[src/rtl/local_inject_ni.sv]
// Local-port injection interface for the minBD router: queues core flits and
// offers the head flit to the router once per attempt until it is granted.
`ifndef WIDTH_FLIT_EXT
`define WIDTH_FLIT_EXT 40
`endif
`ifndef FLIT_VLD_BIT
`define FLIT_VLD_BIT (`WIDTH_FLIT_EXT-1)
`endif
`ifndef FLIT_GOLDEN_BIT
`define FLIT_GOLDEN_BIT (`WIDTH_FLIT_EXT-2)
`endif

module local_inject_ni #(
    parameter int DEPTH     = 4,
    parameter int GNT_LAT   = 2,
    parameter int STARVE_TH = 8,
    parameter int CNT_W     = 16
) (
    input  logic                           clk,
    input  logic                           n_rst,
    input  logic [`WIDTH_FLIT_EXT-1:0]     core_flit,
    input  logic                           core_valid,
    output logic                           core_ready,
    output logic [`WIDTH_FLIT_EXT-1:0]     din_l,
    input  logic                           local_inject_gnt,
    output logic                           starve,
    output logic [$clog2(STARVE_TH+1)-1:0] retry_cnt,
    output logic [CNT_W-1:0]               inj_count,
    output logic [$clog2(DEPTH+1)-1:0]     fifo_level
);

    localparam int FW = `WIDTH_FLIT_EXT;
    localparam int PW = $clog2(DEPTH);
    localparam int LW = $clog2(DEPTH+1);
    localparam int RW = $clog2(STARVE_TH+1);
    localparam int WW = $clog2(GNT_LAT+1);

    typedef enum logic [1:0] {IDLE, SEND, WAIT} state_t;

    state_t         state, state_nxt;
    logic [FW-1:0]  mem [DEPTH];
    logic [PW-1:0]  wr_ptr, rd_ptr;
    logic [LW-1:0]  count;
    logic [WW-1:0]  wait_cnt;
    logic [FW-1:0]  din_nxt;
    logic           push, pop, fail, sample;

    // Ready is withheld during reset and judged on the registered count only,
    // so a full FIFO never accepts even when the head pops this cycle.
    assign core_ready = !n_rst && (count < LW'(DEPTH));
    assign push       = core_valid && core_ready;
    assign sample     = (state == WAIT) && (wait_cnt == WW'(GNT_LAT));
    assign pop        = sample && local_inject_gnt;
    assign fail       = sample && !local_inject_gnt;
    assign fifo_level = count;

    // NOTE: every output of this block gets a default first, so no latches are inferred.
    always_comb begin
        state_nxt = state;
        din_nxt   = '0;
        case (state)
            IDLE:    if (count != '0) state_nxt = SEND;
            SEND:    state_nxt = WAIT;
            WAIT: begin
                if (pop)       state_nxt = IDLE;
                else if (fail) state_nxt = SEND;
            end
            default: state_nxt = IDLE;
        endcase
        if (state_nxt == SEND) begin
            din_nxt                   = mem[rd_ptr];
            din_nxt[`FLIT_VLD_BIT]    = 1'b1;
            din_nxt[`FLIT_GOLDEN_BIT] = 1'b0;
        end
    end

    // NOTE: state registers use non-blocking assignments so every flop samples pre-edge values.
    always_ff @(posedge clk) begin
        if (n_rst) begin
            state     <= IDLE;
            wr_ptr    <= '0;
            rd_ptr    <= '0;
            count     <= '0;
            wait_cnt  <= '0;
            din_l     <= '0;
            retry_cnt <= '0;
            starve    <= 1'b0;
            inj_count <= '0;
        end else begin
            state    <= state_nxt;
            din_l    <= din_nxt;
            wait_cnt <= (state == WAIT) ? wait_cnt + WW'(1) : WW'(1);
            if (push) wr_ptr <= wr_ptr + PW'(1);
            if (pop)  rd_ptr <= rd_ptr + PW'(1);
            count <= count + LW'(push) - LW'(pop);
            if (pop) begin
                retry_cnt <= '0;
                inj_count <= inj_count + CNT_W'(1);
            end else if (fail && (retry_cnt != RW'(STARVE_TH))) begin
                retry_cnt <= retry_cnt + RW'(1);
            end
            // One cycle behind retry_cnt reaching the threshold.
            starve <= !pop && (retry_cnt == RW'(STARVE_TH));
        end
    end

    // NOTE: flit storage is not reset; the count and pointers alone define validity.
    always_ff @(posedge clk) begin
        if (push) mem[wr_ptr] <= core_flit;
    end

endmodule
[config.mk]
export PLATFORM = ihp-sg13g2
export DESIGN_NAME = local_inject_ni
export DESIGN_NICKNAME = d
export VERILOG_FILES = /design/src/rtl/local_inject_ni.sv
export SDC_FILE = /design/constraint.sdc
export NUM_CORES = 1
export LEC_CHECK = 0
export CAP_MARGIN = 20
export CORE_MARGIN = 20
export CORE_UTILIZATION = 44
export CTS_CLUSTER_DIAMETER = 200
export CTS_CLUSTER_SIZE = 5
export DETAILED_ROUTE_END_ITERATION = 8
export DONT_BUFFER_PORTS = 1
export HOLD_SLACK_MARGIN = 0.15
export PLACE_DENSITY_LB_ADDON = 0.3
export RECOVER_POWER = 50
export SLEW_MARGIN = 20
export SYNTH_ARGS = -nofsm -noshare
export SYNTH_HDL_FRONTEND = slang
export SYNTH_SLANG_ARGS = --single-unit
export TNS_END_PERCENT = 100
[constraint.sdc]
create_clock -name clk -period 1.12 [get_ports clk]
set_clock_uncertainty 0.15 [all_clocks]
set_input_delay 0.112 -clock clk [delete_from_list [all_inputs] [get_ports clk]]
set_output_delay 0.112 -clock clk [all_outputs]
set_load 0.02 [all_outputs]
# ---- Yosys cells after proc, flatten, opt, wreduce, memory -nomap -nowiden
# Memories as Yosys holds them, arrays and structs flattened. A register that Yosys moved wholly into a read port is not among the register bits.
# Cells that the tools add are included.
dict set report totals {
  memories 1
  input_bits 44
  latchBits 0
  ram_bits 160
  ff_bits 72
  output_inout_bits 65
  rom_bits 0
}
dict set report classes {
  n_reduce_logical 15
  muxes 10
  magnitude_cmp 1
  div 0
  n_bitwise 2
  eq_ne 6
  mul 0
  addsub 7
  n_shift 0
}
# name depth width rd rd_clocked_by_memory_dff wr line
set memory_table {}
lappend memory_table {mem 4 40 1 1 1 41} ;# logic [FW-1:0] mem [DEPTH];
# op count
set op_table {}
lappend op_table {{40-bit two-way mux} 1}
lappend op_table {{16-bit by 1-bit adder with 16-bit output, second input constant} 1}
lappend op_table {{2-bit two-way mux} 5}
lappend op_table {{1-bit logical AND} 7}
lappend op_table {{2-bit by 1-bit adder with 2-bit output, second input constant} 3}
lappend op_table {{2-bit one-hot mux with 3 select lines} 1}
lappend op_table {{2-bit OR reduction} 3}
lappend op_table {{4-bit by 1-bit adder with 4-bit output, second input constant} 1}
lappend op_table {{2-bit by 1-bit equality test with 1-bit output, second input constant} 2}
lappend op_table {{2-bit equality test, second input constant} 2}
lappend op_table {{4-bit equality test, second input constant} 1}
lappend op_table {{4-bit inequality test, second input constant} 1}
lappend op_table {{3-bit by 1-bit adder with 3-bit output} 1}
lappend op_table {{1-bit zero test} 3}
lappend op_table {{3-bit < comparator, second input constant} 1}
lappend op_table {{1-bit two-way mux} 3}
lappend op_table {{3-bit nonzero test} 1}
lappend op_table {{3-bit by 1-bit subtractor with 3-bit output} 1}
lappend op_table {{2-bit zero test} 1}
lappend op_table {{1-bit inverter} 2}

# ---- Longest topological paths before layout
# Gate-level depths: netlist (run 1).
dict set report depth {
  ltp_word 9
  mapped_depth 8
  ltp_nobuf 4
}

# ---- Least setup slack after synthesis (run 1)
# Ideal clock, no wire load.
dict set report synth_timing {
  path_type {register to register}
  start {register count[2] (netlist: fifo_level[2])}
  end {memory mem[2][18] (netlist bit)}
  setup_slack_ns -0.189
  arrival_time_ns 1.041
  path_stages_with_launch 9
  setup_time_ns 0.118
  cell_sequence {dfrbpq_1 buf_4 nor2_2 nand2_2 or3_1 buf_4 buf_8 buf_8 mux2_1}
}
dict set report synth_via {
  elab_chain_len 5
}
# item line
set synth_rtl {}
lappend synth_rtl {{from (decl)} 43} ;# logic [LW-1:0] count;
lappend synth_rtl {{from (signal assigned)} 95} ;# count <= count + LW'(push) - LW'(pop);
lappend synth_rtl {{3-bit < comparator} 50} ;# assign core_ready = !n_rst && (count < LW'(DEPTH));
lappend synth_rtl {{1-bit logical AND} 50}
lappend synth_rtl {{net core_ready} 23} ;# output logic core_ready,
lappend synth_rtl {{1-bit logical AND} 51} ;# assign push = core_valid && core_ready;
lappend synth_rtl {{1-bit two-way mux} 109} ;# if (push) mem[wr_ptr] <= core_flit;
lappend synth_rtl {{1-bit two-way mux (implied by the code)} 109}
lappend synth_rtl {{to (decl)} 41}
# The timed path passes the listed nets, and every way through them passes these cells.

# ---- Worst setup path in the final report (run 1)
dict set report layout_timing {
  start {register wait_cnt[1]}
  end {register din_l[9]}
}
dict set report layout_via {
  elab_chain_len 9
}
# item line
set layout_rtl {}
lappend layout_rtl {{from (decl)} 44} ;# logic [WW-1:0] wait_cnt;
lappend layout_rtl {{from (signal assigned)} 92} ;# wait_cnt <= (state == WAIT) ? wait_cnt + WW'(1) : WW'(1);
lappend layout_rtl {{2-bit equality test *} 52} ;# assign sample = (state == WAIT) && (wait_cnt == WW'(GNT_LAT));
lappend layout_rtl {{1-bit logical AND *} 52}
lappend layout_rtl {{1-bit logical AND} 54} ;# assign fail = sample && !local_inject_gnt;
lappend layout_rtl {{2-bit two-way mux} 66} ;# else if (fail) state_nxt = SEND;
lappend layout_rtl {{2-bit two-way mux *} 65} ;# if (pop) state_nxt = IDLE;
lappend layout_rtl {{2-bit one-hot mux with 3 select lines *} 61} ;# case (state)
lappend layout_rtl {{2-bit by 1-bit equality test with 1-bit output *} 70} ;# if (state_nxt == SEND) begin
lappend layout_rtl {{1-bit inverter (no line) *} n/a}
lappend layout_rtl {{2-bit OR reduction (no line) *} n/a}
lappend layout_rtl {{to (signal assigned)} 91} ;# din_l <= din_nxt;
lappend layout_rtl {{to (decl)} 24} ;# output logic [`WIDTH_FLIT_EXT-1:0] din_l,
# Mark *: on every way between the ends. The rest lies on a longest branch, timed or not.
# A chain may end at the register's enable or synchronous reset.

==> reports/qor.tcl, run 1 <==
set qor(p_int_mw) 21.6
set qor(synth_area_per_cell_um2) 27.5
set qor(synth-xor-area-share) 0.0115
set qor(clkSinkCount) 224
set qor(synth_mux_area_frac) 0.244
set qor(coreArea_um2) 39200
set qor(vias_per_cell) 5.29
set qor(worstMarginPinSlew_ps) 183
set qor(crit_chain) {nor2b_2 -> nand3b_1 -> a21oi_2 -> buf_2 -> buf_8 -> buf_8 -> and2_1}
set qor(crit_path_required_time_ps) 1160
set qor(maxCapViolCount) 0
set qor(total_leakage_power_nw) 1180
set qor(yosys_register_bits) 224
set qor(worst_setup_path_end_kind) {flop}
set qor(report.final.setup_viol) 208
set qor(fin_hold_ws_ps) -285
set qor(die_width_um) 240
set qor(worstPathArrival_ps) 1260
set qor(tap-cell-count) 0
set qor(net-switching-power_mw) 3.99
set qor(tritoncts.num_buffers) 54
set qor(gp_routability_congestion) 0.495
set qor(power.ir.vdd_worst_uv) 18700
set qor(max-slew-margin-rel) 0.927
set qor(worstSetupStartpointType) {flop}
set qor(tritoncts) {done}
set qor(hold_viol) 52
set qor(share_seq_of_total_power) 0.545
set qor(cellPowerDensity_nw_per_um2) 1070
set qor(die_area_um2) 57700
set qor(p_total_mw) 25.6
set qor(critical-path-top-cell-by-count) {sg13g2_buf_8}
set qor(rsz0062_at_grt) {true}
set qor(cp_top_family) {simple AND/OR/NAND/NOR gates}
set qor(place.port_buffers) 0
set qor(p_comb_frac) 0.080
set qor(grt_first_pass_wirelength_mm) 44.2
set qor(worst-path-buf-inv) 3
set qor(synth_comb_area_leader) {multiplexers}
set qor(fraction_of_layout_cells_with_a_size_suffix_above_1) 0.163
set qor(critPathMaxStageDelay_ps) 180
set qor(fmax_mhz) 819
set qor(detailed_place_hpwl_mm) 19.9
set qor(start_util) 0.449
set qor(gr-total-overflow) 0
set qor(worst_skew_pair.late_latency_ps) 310
set qor(postRouteAntennaNets) 0
set qor(setup_ws_ps) -101
set qor(clock_tree_buf_depth) 3
set qor(timing.final.crit_share) 1.09
set qor(placementRows) 52
set qor(drt_drc_violations_left) 0
set qor(swShare) 0.156
set qor(cp_slowest_cell) {sg13g2_dfrbpq_1}
set qor(worst_setup_path_type) {flop to flop}
set qor(grt_use_total) 0.0659
set qor(vias) 5533
set qor(wl_mm) 28.2
set qor(synthSimpleGateAreaFrac) 0.0687
set qor(grt_start_max_net_pins) 35
set qor(synth_area_um2) 17600
set qor(cell_at_the_root_of_the_clock_tree) {sg13g2_buf_8}
set qor(detail_route.first_pass.iterations) 4
set qor(clkSlewWorstSetupHoldPaths_ps) 20
set qor(synth-seq-area-share) 0.622
set qor(die_height_um) 240
set qor(violations) {hold timing, setup timing}
set qor(antenna_found_initial) 0
set qor(yosys_warnings) 1
set qor(status) {finished with violations}
set qor(area_growth_syn_to_fin_pct) 36.2
set qor(timing_max_transition_violations_final) 0
set qor(io_pins) 109
set qor(drv_fanout) 0
set qor(synth_compound_area_frac) 0.0135
set qor(layout.nets) 1079
set qor(first_iter_violations) 191
set qor(synth_cell_type_count) 39
set qor(grt_pass1_vias) 6238
set qor(syn-instance-count) 641
set qor(cts_htree_levels) 3
set qor(wl_per_cell_um) 26.9
set qor(timing.hold.worst.class) {primary input to flop}
set qor(diodes_inserted) 0
set qor(crit_fanout) 6
set qor(postCtsHoldBufs) 40
set qor(period_minus_slack_ps) 1220
set qor(p_clk_frac) 0.375
state kept, by name, indices dropped and copies added (netlist names), named ones only:
name / cells
starve: 1
state: 2
wr_ptr: 2
wait_cnt: 2
rd_ptr: 2
mem: 152
retry_cnt: 4
fifo_level: 3
inj_count: 16
din_l: 38
routing by layer:
metal   wire length, um  up-vias  global-route usage
Metal1                -     3092                   -
Metal2            15500     2394               0.162
Metal3            12200       47               0.107
Metal4              403        0            0.000677
Metal5                0        -                   0
repair_timing:
| action | CTS | global route |
|---|---|---|
| gates resized for setup | 44 | 33 |
| pin swaps | 17 | 20 |
| setup buffers | 11 | 16 |
| setup endpoints to repair | 207 | 219 |
| endpoints found under the hold margin | 224 | 83 |
logic make-up after synthesis:
family,after synthesis
DFF,224
muxes,195
AOI/OAI and AO/OA,25
xor gates and xnor gates,14
buffers and inverters,56
other,2
and+or+nand+nor,125
path summary, 6_finish.rpt:
| kind | depth (start not counted) | end | slack (ps) | startpoint |
|---|---|---|---|---|
| max | 7 | din_l[9]$_SDFF_PP0_ | -100 | wait_cnt[1]$_SDFF_PP0_ |
| min | 1 | inj_count[9]$_SDFFE_PP0P_ | -280 | n_rst |
| max reg2reg | 7 | din_l[9]$_SDFF_PP0_ | -100 | wait_cnt[1]$_SDFF_PP0_ |
| min reg2reg | 1 | mem[2][30]$_DFFE_PP_ | 160 | mem[2][30]$_DFFE_PP_ |
power groups by stage:
stage	Clock (mW)	Combinational [mW]	Sequential [mW]
after floorplan	0	1.58	13.8
after global placement	0	1.74	14.1
after detailed placement	0	1.76	14.1
after CTS	9.71	2.02	14.0
after global routing	10.1	2.26	14.1
final	9.60	2.06	14.0
synth_stat cells, drive strengths merged:
library cell	number	area, um2
nand3b	5	63.5
a21oi	14	132
a22oi	1	10.8
tiehi	1	7.26
nand2	10	76.2
o21ai	9	81.6
nand2b	3	32.7
nor2b	9	81.6
buf	48	659
dfrbpq	224	11000
inv	8	43.5
and4	2	29.0
tielo	1	7.26
or4	1	16.3
nand4	8	87.1
and3	4	50.8
or3	7	90.7
xnor2	9	131
nor4	4	54.4
a21o	1	12.7
nor2	19	142
xor2	5	72.6
nand3	7	63.5
mux4	38	1450
nor3	6	61.7
or2	1	9.07
and2	39	354
mux2	157	2850
cell usage in the layout (no fill, tap or decap), drive strengths merged, types with 3 or more instances in the layout:
cell / netlist / final
mux4: 38 / 38
xnor2: 9 / 9
xor2: 5 / 5
nand2b: 3 / 3
nor2: 19 / 19
mux2: 157 / 157
nor4: 4 / 4
and3: 4 / 4
nor2b: 9 / 9
and2: 39 / 39
dlygate4sd3: 0 / 40
tiehi: 1 / 224
or3: 7 / 7
nand4: 8 / 8
a21oi: 14 / 14
o21ai: 9 / 9
nand3b: 5 / 5
inv: 8 / 9
nand2: 10 / 10
nor3: 6 / 6
buf: 48 / 188
dfrbpq: 224 / 224
nand3: 7 / 7
layout make-up:
type | count | area, um2
clock buffer | 65 | 2450
clock inverter | 1 | 5.44
fill | 1791 | 15200
inverter | 8 | 43.5
multi-input combinational | 359 | 6060
sequential | 224 | 11000
tie | 225 | 1630
timing repair buffer | 163 | 2850
per-stage QoR:
stage	setup WS, ps	utilization	cells	setup TNS (ps)	cell area (um2)
floorplan	-139	-	864	-12830	19600
global placement	-159	0.509	919	-10310	20000
detailed placement	-147	0.509	919	-12220	20000
CTS	-108	0.604	1034	-14220	23700
global route	-179	0.612	1045	-25430	24000
finish	-101	0.612	1045	-9670	24000
worst reg2reg max path, stage by stage, from the launching register on:
cell and delay, ps:
sg13g2_dfrbpq_1 180, sg13g2_nor2b_2 130, sg13g2_nand3b_1 140, sg13g2_a21oi_2 160, sg13g2_buf_2 120, sg13g2_buf_8 80
sg13g2_buf_8 70, sg13g2_and2_1 70
Note: power is estimated with default switching activity, not from simulation.
==> inputs of run 2 (changes only) <==
--- a/config.mk
+++ b/config.mk
@@ -12,9 +12,11 @@
 export CTS_CLUSTER_SIZE = 5
 export DETAILED_ROUTE_END_ITERATION = 8
 export DONT_BUFFER_PORTS = 1
+export GPL_TIMING_DRIVEN = 0
 export HOLD_SLACK_MARGIN = 0.15
 export PLACE_DENSITY_LB_ADDON = 0.3
 export RECOVER_POWER = 50
+export SKIP_LAST_GASP = 1
 export SLEW_MARGIN = 20
 export SYNTH_ARGS = -nofsm -noshare
 export SYNTH_HDL_FRONTEND = slang
==> run 2 against run 1 <==
  * The flow finishes with violations (setup timing)
  * Sequential share of layout area down 2.1 points
  * Combinational power grew 9%
  * Clock power increased by 0.4%
  * Critical endpoint is now mem[2][7]$_DFFE_PP_
  * Largest cell class unchanged
  * Highest routed layer unchanged
==> reports/qor.tcl, run 2 (synthesis results as in run 1) <==
set qor(drv_fanout) 0 ;# unchanged
set qor(status) {finished with violations} ;# unchanged
set qor(vias) 5653 ;# was 5533
set qor(cellPowerDensity_nw_per_um2) 1030 ;# was 1070 nW/um2
set qor(place.port_buffers) 0 ;# unchanged
set qor(postRouteAntennaNets) 0 ;# unchanged
set qor(max-slew-margin-rel) 0.873 ;# was 0.927
set qor(wl_mm) 31.4 ;# was 28.2 mm
set qor(coreArea_um2) 39200 ;# unchanged
set qor(worst_skew_pair.late_latency_ps) 320 ;# was 310 ps
set qor(clkSlewWorstSetupHoldPaths_ps) 20 ;# about the same
set qor(setup_ws_ps) -409 ;# was -101 ps
set qor(gp_routability_congestion) 0.493 ;# was 0.495
set qor(first_iter_violations) 184 ;# was 191
set qor(timing.hold.worst.class) {flop to flop} ;# was primary input to flop
set qor(diodes_inserted) 0 ;# unchanged
set qor(fraction_of_layout_cells_with_a_size_suffix_above_1) 0.197 ;# was 0.163
set qor(worstMarginPinSlew_ps) 318 ;# was 183 ps
set qor(global_route.usage.metal4) 0 ;# was 0.000677
set qor(hold_viol) 0 ;# was 52
set qor(registers.top_by_ff_count) {mem} ;# unchanged
set qor(grtUsagemetal2) 0.183 ;# was 0.162
set qor(reg.largest.list) {mem x152, din_l x38, inj_count x16} ;# unchanged
set qor(report.final.setup_viol) 218 ;# was 208
set qor(period_minus_slack_ps) 1530 ;# was 1220 ps
set qor(fmax_mhz) 654 ;# was 819 MHz
set qor(crit_fanout) 4 ;# was 6
set qor(highest_count_cells_in_the_layout_ignoring_fill_and_taps) {sg13g2_tiehi (224), sg13g2_dfrbpq_1 (210), sg13g2_mux2_1 (157), sg13g2_buf_16 (93), sg13g2_buf_8 (45)} ;# was sg13g2_tiehi (224), sg13g2_dfrbpq_1 (214), sg13g2_mux2_1 (157), sg13g2_buf_16 (68), sg13g2_buf_1 (56)
set qor(grt_start_max_net_pins) 9 ;# was 35
set qor(die_area_um2) 57700 ;# unchanged
set qor(cts_htree_levels) 3 ;# unchanged
set qor(placementRows) 52 ;# unchanged
set qor(drt_drc_violations_left) 0 ;# unchanged
set qor(power.ir.vdd_worst_uv) 9530 ;# was 18700 uV
set qor(worst_setup_path_end_kind) {flop} ;# unchanged
set qor(detailed_place_hpwl_mm) 21.5 ;# was 19.9 mm
set qor(detail_route.first_pass.iterations) 4 ;# unchanged
set qor(timing.final.crit_share) 1.37 ;# was 1.09
set qor(layout.nets) 1088 ;# was 1079
set qor(grt_use_total) 0.0715 ;# was 0.0659
set qor(largest_register_ff_count) 152 ;# unchanged
set qor(clkSinkCount) 224 ;# unchanged
set qor(worstSetupStartpointType) {flop} ;# unchanged
set qor(start_util) 0.449 ;# unchanged
set qor(rsz0062_at_grt) {true} ;# unchanged
set qor(metal3_track_utilization_from_global_routing) 0.111 ;# was 0.107
set qor(antenna_found_initial) 0 ;# unchanged
set qor(tritoncts) {done} ;# unchanged
set qor(grt_pass1_vias) 6271 ;# was 6238
set qor(regArea_um2) 11000 ;# about the same
set qor(p_total_mw) 25.9 ;# was 25.6 mW
set qor(tap-cell-count) 0 ;# unchanged
set qor(die_height_um) 240 ;# unchanged
set qor(metal4_length_um) 160 ;# was 403 um
set qor(routed_length_on_metal3_mm) 13.4 ;# was 12.2 mm
set qor(violations) {setup timing} ;# was hold timing, setup timing
set qor(timing_max_transition_violations_final) 0 ;# unchanged
set qor(die_width_um) 240 ;# unchanged
set qor(io_pins) 109 ;# unchanged
set qor(tritoncts.num_buffers) 54 ;# unchanged
set qor(crit_path_required_time_ps) 1160 ;# about the same
set qor(cell_at_the_root_of_the_clock_tree) {sg13g2_buf_8} ;# unchanged
set qor(fin_hold_ws_ps) 162 ;# was -285 ps
set qor(wl_per_cell_um) 29.8 ;# was 26.9 um
set qor(most_common_cell_after_layout_fill_and_taps_aside) {sg13g2_tiehi} ;# unchanged
set qor(multi_input_comb_area_um2) 6050 ;# was 6060 um2
set qor(worst_setup_path_type) {flop to flop} ;# unchanged
set qor(total_leakage_power_nw) 1140 ;# was 1180 nW
set qor(gr-max-usage-layer) {Metal2} ;# unchanged
set qor(area_growth_syn_to_fin_pct) 42.8 ;# was 36.2%
set qor(vias_per_cell) 5.36 ;# was 5.29
set qor(worstPathArrival_ps) 1570 ;# was 1260 ps
set qor(gr-total-overflow) 0 ;# unchanged
set qor(maxCapViolCount) 0 ;# unchanged
set qor(wirelength_metal2_mm) 17.8 ;# was 15.5 mm
set qor(layout.filler_cells) 1715 ;# was 1791
set qor(grt_first_pass_wirelength_mm) 46.9 ;# was 44.2 mm
set qor(clock_tree_buf_depth) 3 ;# unchanged
==> run 2: cell count changes in the layout (fill, tap and decap cells not counted), moves of 2 or more <==
cell	delta
sg13g2_buf_1	-27
sg13g2_buf_8	+8
sg13g2_dfrbpq_2	+4
sg13g2_buf_16	+25
sg13g2_nor2_1	+2
sg13g2_dfrbpq_1	-4
sg13g2_nor2_2	-2
==> run 2: critical path, stage by stage, from the launching register on <==
cell and delay, ps:
sg13g2_dfrbpq_2 210, sg13g2_buf_8 90, sg13g2_nor2_2 170, sg13g2_nand2_2 100, sg13g2_or3_2 210, sg13g2_buf_16 90, sg13g2_buf_16 70, sg13g2_buf_1 80
sg13g2_buf_8 80, sg13g2_mux2_1 140
==> run 2: through the flow <==
stage | area [um2] | util | worst slack (ps) | cells | TNS [ps]
6_report | 25200 | 0.642 | -409 | 1054 | -61160
5_1_grt | 25200 | 0.642 | -477 | 1054 | -77040
4_1_cts | 24600 | 0.627 | -455 | 1049 | -69710
3_5_place_dp | 19900 | 0.507 | -1000 | 897 | -122360
3_3_place_gp | 19600 | 0.501 | -377 | 864 | -43710
2_1_floorplan | 19600 | - | -139 | 864 | -12830
==> run 2: layout make-up <==
type / count / share of cell area
Sequential cell: 224 / 0.437
Multi-Input combinational cell: 359 / 0.240
Timing Repair Buffer: 132 / 0.124
Clock buffer: 65 / 0.0971
Tie cell: 225 / 0.0648
Buffer: 40 / 0.0352
Inverter: 8 / 0.00173
Clock inverter: 1 / 0.000216
==> run 2: per-layer routing <==
metal / up-vias / share of wire
Metal1: 3122 / -
Metal2: 2505 / 0.57
Metal5: - / 0
Metal3: 26 / 0.43
Metal4: 0 / 0.0051
==> run 2: what timing repair did <==
action,CTS,global route
setup buffers,54,25
hold buffers,41,1
endpoints found under the setup margin,217,221
pin swaps,20,24
gates resized for setup,153,83
hold endpoints to repair,183,13
==> run 2: where the power goes <==
part | switching (mW) | total [mW] | internal (mW)
sequential | 0.691 | 14.0 | 13.3
combinational | 0.647 | 2.25 | 1.60
clock | 2.80 | 9.64 | 6.85
==> run 2: final timing paths <==
path | from | cells past startpoint | slack, ps | endpoint
worst max-delay path | fifo_level[2]$_SDFF_PP0_ | 9 | -410 | mem[2][7]$_DFFE_PP_
worst min-delay path | wait_cnt[0]$_SDFF_PP0_ | 1 | 160 | wait_cnt[0]$_SDFF_PP0_
worst max register to register | fifo_level[2]$_SDFF_PP0_ | 9 | -410 | mem[2][7]$_DFFE_PP_
worst min register to register | wait_cnt[0]$_SDFF_PP0_ | 1 | 160 | wait_cnt[0]$_SDFF_PP0_
